<file path="src/rtl/seq_sub64.sv">
// ----------------------------------------------------------------------------
// seq_sub64 -- multi-cycle subtractor, diff = a - b - bin (mod 2^WIDTH)
//
// Handles one SLICE_W-bit slice per clock, least-significant slice first.
// The borrow between slices is carried in a register. This is the
// area-reduced inverse path next to the combinational CLA adder.
//
// Ports
//   clk    in   rising-edge clock
//   rst    in   asynchronous, active-high reset
//   start  in   request, accepted only while ready=1
//   in_a   in   minuend, sampled on the accepting edge
//   in_b   in   subtrahend, sampled on the accepting edge
//   bin    in   borrow-in, sampled on the accepting edge
//   ready  out  high in IDLE only
//   busy   out  high in RUN
//   done   out  one-cycle pulse; result and flags are valid from here on
//   diff   out  result register
//   bout   out  final borrow-out (unsigned in_a < in_b + bin)
//   zero   out  diff == 0
//   ovf    out  signed overflow of the subtraction
// ----------------------------------------------------------------------------
module seq_sub64 #(
    parameter int WIDTH   = 64,
    parameter int SLICE_W = 16
) (
    input  logic             clk,
    input  logic             rst,
    input  logic             start,
    input  logic [WIDTH-1:0] in_a,
    input  logic [WIDTH-1:0] in_b,
    input  logic             bin,
    output logic             ready,
    output logic             busy,
    output logic             done,
    output logic [WIDTH-1:0] diff,
    output logic             bout,
    output logic             zero,
    output logic             ovf
);

    localparam int NSLICE = WIDTH / SLICE_W;
    // A one-slice build still needs a one-bit counter to stay well-formed.
    localparam int CW = (NSLICE > 1) ? $clog2(NSLICE) : 1;
    localparam logic [CW-1:0] LAST_SLICE = CW'(NSLICE - 1);

    typedef enum logic [1:0] {
        S_IDLE = 2'd0,
        S_RUN  = 2'd1,
        S_DONE = 2'd2
    } state_t;

    state_t              state_r;
    state_t              state_next_s;
    logic [CW-1:0]       cnt_r;
    logic [WIDTH-1:0]    a_r;
    logic [WIDTH-1:0]    b_r;
    logic [WIDTH-1:0]    work_r;
    logic                borrow_r;
    logic [WIDTH-1:0]    diff_r;
    logic                bout_r;
    logic                zero_r;
    logic                ovf_r;

    logic [SLICE_W-1:0]  a_slice_s;
    logic [SLICE_W-1:0]  b_slice_s;
    logic [SLICE_W:0]    sum_s;
    logic                borrow_next_s;
    logic [WIDTH-1:0]    work_next_s;
    logic                last_slice_s;

    assign last_slice_s = (cnt_r == LAST_SLICE);

    // Slice arithmetic: a - b - borrow done as a + ~b + ~borrow, borrow = ~carry.
    always_comb begin
        a_slice_s   = a_r[cnt_r*SLICE_W +: SLICE_W];
        b_slice_s   = b_r[cnt_r*SLICE_W +: SLICE_W];
        sum_s       = {1'b0, a_slice_s} + {1'b0, ~b_slice_s}
                    + {{SLICE_W{1'b0}}, ~borrow_r};
        borrow_next_s = ~sum_s[SLICE_W];
        work_next_s = work_r;
        work_next_s[cnt_r*SLICE_W +: SLICE_W] = sum_s[SLICE_W-1:0];
    end

    // Next-state decode for the IDLE/RUN/DONE sequence.
    always_comb begin
        state_next_s = state_r;
        case (state_r)
            S_IDLE: begin
                if (start) begin
                    state_next_s = S_RUN;
                end else begin
                    state_next_s = S_IDLE;
                end
            end
            S_RUN: begin
                if (last_slice_s) begin
                    state_next_s = S_DONE;
                end else begin
                    state_next_s = S_RUN;
                end
            end
            S_DONE:  state_next_s = S_IDLE;
            default: state_next_s = S_IDLE;
        endcase
    end

    // State register.
    always_ff @(posedge clk or posedge rst) begin
        if (rst) begin
            state_r <= S_IDLE;
        end else begin
            state_r <= state_next_s;
        end
    end

    // Operand latch, slice walk and result/flag registers.
    always_ff @(posedge clk or posedge rst) begin
        if (rst) begin
            cnt_r    <= {CW{1'b0}};
            a_r      <= {WIDTH{1'b0}};
            b_r      <= {WIDTH{1'b0}};
            work_r   <= {WIDTH{1'b0}};
            borrow_r <= 1'b0;
            diff_r   <= {WIDTH{1'b0}};
            bout_r   <= 1'b0;
            zero_r   <= 1'b0;
            ovf_r    <= 1'b0;
        end else begin
            case (state_r)
                S_IDLE: begin
                    if (start) begin
                        a_r      <= in_a;
                        b_r      <= in_b;
                        borrow_r <= bin;
                        cnt_r    <= {CW{1'b0}};
                    end
                end
                S_RUN: begin
                    work_r   <= work_next_s;
                    borrow_r <= borrow_next_s;
                    cnt_r    <= cnt_r + CW'(1);
                    // Results stay frozen until the final slice lands.
                    if (last_slice_s) begin
                        diff_r <= work_next_s;
                        bout_r <= borrow_next_s;
                        zero_r <= (work_next_s == {WIDTH{1'b0}});
                        ovf_r  <= (a_r[WIDTH-1] != b_r[WIDTH-1]) &&
                                  (work_next_s[WIDTH-1] != a_r[WIDTH-1]);
                    end
                end
                S_DONE: begin
                    cnt_r <= cnt_r;
                end
                default: begin
                    cnt_r <= {CW{1'b0}};
                end
            endcase
        end
    end

    assign ready = (state_r == S_IDLE);
    assign busy  = (state_r == S_RUN);
    assign done  = (state_r == S_DONE);
    assign diff  = diff_r;
    assign bout  = bout_r;
    assign zero  = zero_r;
    assign ovf   = ovf_r;

endmodule

</file>
<file path="config.mk">
export PLATFORM = asap7
export DESIGN_NAME = seq_sub64
export DESIGN_NICKNAME = d
export VERILOG_FILES = /design/src/rtl/seq_sub64.sv
export SDC_FILE = /design/constraint.sdc
export NUM_CORES = 1
export LEC_CHECK = 0
export BUFFER_PORTS_ARGS = -buffer_cell BUFx3_ASAP7_75t_R
export CORE_MARGIN = 0.5
export CORE_UTILIZATION = 35
export CORNER = BC
export CTS_BUF_LIST = BUFx16f_ASAP7_75t_R
export DETAILED_ROUTE_END_ITERATION = 6
export PLACE_DENSITY = 0.55
export SETUP_SLACK_MARGIN = 30.0
export SLEW_MARGIN = 40
export SYNTH_ARGS = -nofsm -noshare
export SYNTH_HDL_FRONTEND = slang
export SYNTH_SLANG_ARGS = --single-unit
</file>
<file path="constraint.sdc">
# times in ps, capacitances in fF
create_clock -name clk -period 1150 [get_ports clk]
set_clock_uncertainty 15 [all_clocks]
set_input_delay 57.5 -clock clk [delete_from_list [all_inputs] [get_ports clk]]
set_output_delay 57.5 -clock clk [all_outputs]
set_load 10 [all_outputs]
</file>
# Word level (Yosys, flattened, before mapping)

Index checks and enable logic that the tools add are counted.

Word-level logic and storage cells: 44
Register bits: 264
Output and inout bits: 70
Bits of input ports: 132

Shifts and indexed selects: 4
$add $sub $neg: 4
Mux-type cells: 8
Reductions and logical operators: 8
Bitwise gates (word level): 4
Equality and inequality tests: 6

Operator list:

| cell                                                    | number |
|---|---|
| variable part select 64 x 7 -> 16 bit                   | 2 |
| bitwise mux 64 bit                                      | 1 |
| zero test 64 bit                                        | 1 |
| variable shift 16 x 34 -> 64 bit (first input constant) | 1 |
| variable part select 16 x 34 -> 64 bit                  | 1 |
| negator 6 -> 34 bit                                     | 1 |
| adder 16 x 16 -> 17 bit                                 | 1 |
| adder 17 x 1 -> 17 bit                                  | 1 |
| NOT 16 bit                                              | 1 |
| AND reduction 2 bit                                     | 4 |
| case mux 2 bit (3 select lines)                         | 1 |
| == test 2 bit (second input constant)                   | 2 |
| 2-to-1 mux 2 bit                                        | 2 |
| case mux 2 bit (2 select lines)                         | 1 |
| NOT 1 bit                                               | 3 |
| adder 2 x 1 -> 2 bit (second input constant)            | 1 |
| == test 2 x 1 -> 1 bit (second input constant)          | 1 |
| zero test 2 bit                                         | 1 |
| 2-to-1 mux 1 bit                                        | 2 |
| inequality test 1 bit                                   | 2 |
| inequality test 2 bit (second input constant)           | 1 |
| case mux 1 bit (2 select lines)                         | 1 |
| nonzero test 2 bit                                      | 1 |
| logical AND 1 bit                                       | 1 |

# Logic depth before layout (Yosys ltp)

Depth after elaboration: 8
Mapped depth: 23
Mapped depth without buffers: 16

# Worst setup path after synthesis

Ideal clock, no wire load.

Path type: reg2reg
Start: reg cnt_r[0]
End: reg zero_r, in the netlist zero
Buffers on the path: 6
Path slack: 566.4 ps
Clock period less this slack: 583.6 ps
Arrival time: 553.2 ps
Cell stages (with the launch flop): 22
Cell sequence: DFFASRHQNx1 > BUFx6f > BUFx6f > BUFx2 > BUFx2 > BUFx2 > BUFx2 > NAND2x1 > OA211x2 > AO21x1 > FAx1 > FAx1 > INVx1 > AND3x1 > OA21x2 > AND5x1 > INVx1 > OR5x1 > OR5x1 > OR5x1 > OR5x1 > OAI22x1

Word-level cells in the longest chain between the ends: 7
Elaborated cells between the ends (all ways): 12

Ends and longest elaborated chain:

| item                                   | RTL line | text |
|---|---|---|
| from (decl)                            | 55       | `logic [CW-1:0] cnt_r;` |
| from (signal assigned)                 | 120      | `cnt_r <= {CW{1'b0}};` |
| from (signal assigned)                 | 136      | `cnt_r <= {CW{1'b0}};` |
| from (signal assigned)                 | 142      | `cnt_r <= cnt_r + CW'(1);` |
| variable part select 64 x 7 -> 16 bit  | 77       | `b_slice_s = b_r[cnt_r*SLICE_W +: SLICE_W];` |
| NOT 16 bit                             | 78       | `sum_s = {1'b0, a_slice_s} + {1'b0, ~b_slice_s}` |
| adder 16 x 16 -> 17 bit                | 78       |  |
| adder 17 x 1 -> 17 bit                 | 79       | `+ {{SLICE_W{1'b0}}, ~borrow_r};` |
| variable part select 16 x 34 -> 64 bit | 82       | `work_next_s[cnt_r*SLICE_W +: SLICE_W] = sum_s[SLICE_W-1:0];` |
| bitwise mux 64 bit                     | 82       |  |
| zero test 64 bit                       | 147      | `zero_r <= (work_next_s == {WIDTH{1'b0}});` |
| to (signal assigned)                   | 147      |  |
| to (decl)                              | 62       | `logic zero_r;` |

Parallel ways exist; a longest one is shown, timed or not.
A chain may end at the register's enable or synchronous reset.

# Worst setup path in the final report

Start: reg cnt_r[1]
End: reg zero_r, in the netlist zero

The elaborated chain is that of the path after synthesis.

==> reports/summary.txt <==
First-pass GRT wire length -> 7.71 mm
Highest routed layer -> M5
Area leader, netlist -> DFFASRHQNx1
CTS tree -> built
Root Driver -> BUFx16f
Final nets -> 2073
Layout Cells excl Fill -> 2129
Post-CTS sizing -> 0
TNS Setup -> 0 ps
Max_cap viols -> 0
#FFs+latches synth -> 260
Post-CTS Setup Inserts -> 0
ANT nets after route -> 0
Post-synth top area share -> 46.6%
Max clock buf depth -> 3
Total vias in the final route -> 14900
Die W -> 25.6 um
Total track usage -> 9.37%
Startpoint types -> register
Count of final setup violators -> 0
Total wire length -> 5.10 mm
Iteration count of the initial detailed-routing pass -> 5
M4 Wirelength -> 297 um
Critical-path maximum fanout -> 49
Inserted Diodes -> 0
Actual slew at the worst max-slew pin -> 192 ps
Total DRC errors in the routed layout -> 0
Fraction of registers with async set or reset after synthesis -> 100%
Status -> completed
CTS sink count -> 260
Area grow syn2layout -> 21.3%
Share of cells above drive strength 1 -> 39.1%
CTS Buf Count -> 16
Final Hold Viols -> 0
Max_slew headroom -> 40.1%
GR Overflow Total -> 0
M3 wire length -> 2.69 mm
Worst skew pair latency -> 59 ps
Pre-CTS WS -> 495 ps
Most frequent cells in the layout -> 260 x DFFASRHQNx1, 260 x TIEHIx1, 206 x BUFx3
DP Area -> 240 um2
H-tree levels -> 1
Wire length on M2 -> 1.99 mm
Die area -> 655 um2
Ys Warns -> 1
Chip height -> 25.6 um
CP Data Arrival Time -> 677 ps
Syn_area_per_cell -> 0.150 um2
Fin area -> 257 um2
# IOs -> 202
Sequential area share after synthesis -> 46.6%
Fillers -> 2981
Hold Crit Class -> in2reg
Initial DRC count -> 321
Drt via density -> 6.99
Flop-to-flop setup slack -> 500 ps
Clock-pin transition on the worst setup and hold timing paths -> 14 ps
Core area -> 596 um2
Fin. max-slew vios -> 0
Synth Instances -> 1407
Final GP Congestion -> 0.572
Final worst setup slack -> 500 ps
Rows -> 90
Area of the multi-input gates -> 100 um2
CP Capture Type -> register
Routed len/inst -> 2.40 um
Post-synth cell types -> 46
Tcrit/Tclk final -> 56.6%
CP Class -> reg2reg
CP required -> 1176 ps
Port bufs -> 201
Number of global-route vias before repair -> 13700
Period minus WS final -> 650 ps
Ranking of synthesized cells by area -> DFFASRHQNx1 47%, OA21x2 9.2%, NAND2x1 7.7%, AO211x2 4.8%, AO21x1 3.8%
Register area -> 98.6 um2
Synthesized cell area -> 212 um2
Largest net degree at the start of global routing -> 111
Placed instance count -> 1969
Synth Flop Type -> DFFASRHQNx1
Maximum operating frequency -> 1.54 GHz
RSZ-0062 raised after global routing -> false
Initial Util -> 35.5%
Post-DP HPWL -> 3.78 mm
==> synth_stat cells (all sizes together) (4+ instances only) <==
cell type	count
DFFASRHQN	260
OA21	191
NAND2	188
INV	123
AO21	93
NOR2	89
BUF	88
AND2	61
AOI21	47
AO211	44
OA211	43
OAI21	28
OR2	24
AOI211	22
AND3	19
OR4	10
OR5	10
OR3	9
XNOR2	9
AO32	8
AO221	6
AND4	4
AND5	4
==> state kept, by name (all words and copies together) (netlist names) <==
signal / cells
b_r: 64
ovf: 1
borrow_r: 1
bout: 1
a_r: 64
work_r: 60
state_r: 2
cnt_r: 2
diff: 64
zero: 1
==> worst paths after layout <==
check | start | endpoint | cells after the start
setup / recovery | cnt_r[1] | zero | 16
hold / removal | in_b[17] | b_r[17] | 3
setup reg to reg | cnt_r[1] | zero | 16
hold reg to reg | work_r[55] | work_r[55] | 1
max in group asynchronous | rst | diff[22] | 6
min in group asynchronous | rst | a_r[45] | 3
==> final cells by class <==
class	count	share of cell area, %
multi-input combinational	935	39.1
sequential	260	38.4
timing repair buffer	343	11.4
tie	260	4.43
inverter	123	2.15
clock buffer	17	2.12
tap	180	2.04
clock inverter	11	0.341
==> critical path, cell delays in order, from the launching register on <==
cell and delay, ps:
DFFASRHQNx1 57, BUFx3 40, INVx3 63, OA211x2 54, AO21x1 22, FAx1 29, FAx1 76, INVx1 23
AO32x1 23, AO21x1 14, AND5x1 30, INVx1 6, OR5x1 33, OR5x1 33, OR5x1 33, OR5x1 35
OAI22x1 12
==> what timing repair did <==
item                                    CTS  global route
endpoints found under the hold margin   151             0
hold buffers                            128             0
endpoints found under the setup margin    0             0
==> cells by family (layout without fill, tap and decap cells) <==
group | count (synthesis) | in the layout | share of synthesized area [%]
flops | 260 | 260 | 46.6
fa+ha+maj | 5 | 5 | 0.379
simple gates | 423 | 423 | 18.0
buf+inv | 211 | 494 | 6.01
xor+xnor | 12 | 12 | 0.916
other cells | 1 | 260 | 0.0207
compound gates | 495 | 495 | 28.1
==> metrics by stage <==
stage / hold WS [ps] / util [%]
floorplan: 21.4 / -
global placement: 22.6 / 40.2
detailed placement: 23.2 / 40.3
CTS: 0.0451 / 42.9
global route: 0.783 / 43.1
finish: 3.75 / 43.1
==> routing by layer <==
| layer | vias up | track usage, % |
|---|---|---|
| M1 | 5572 | - |
| M2 | 8486 | 22.0 |
| M3 | 687 | 20.7 |
| M4 | 146 | 1.20 |
| M5 | 0 | 1.51 |
| M6 | 0 | 0 |
| M7 | - | 0 |
Power is not shown: default switching activity piles up to over one toggle a cycle in this logic, so the estimate is an artifact.
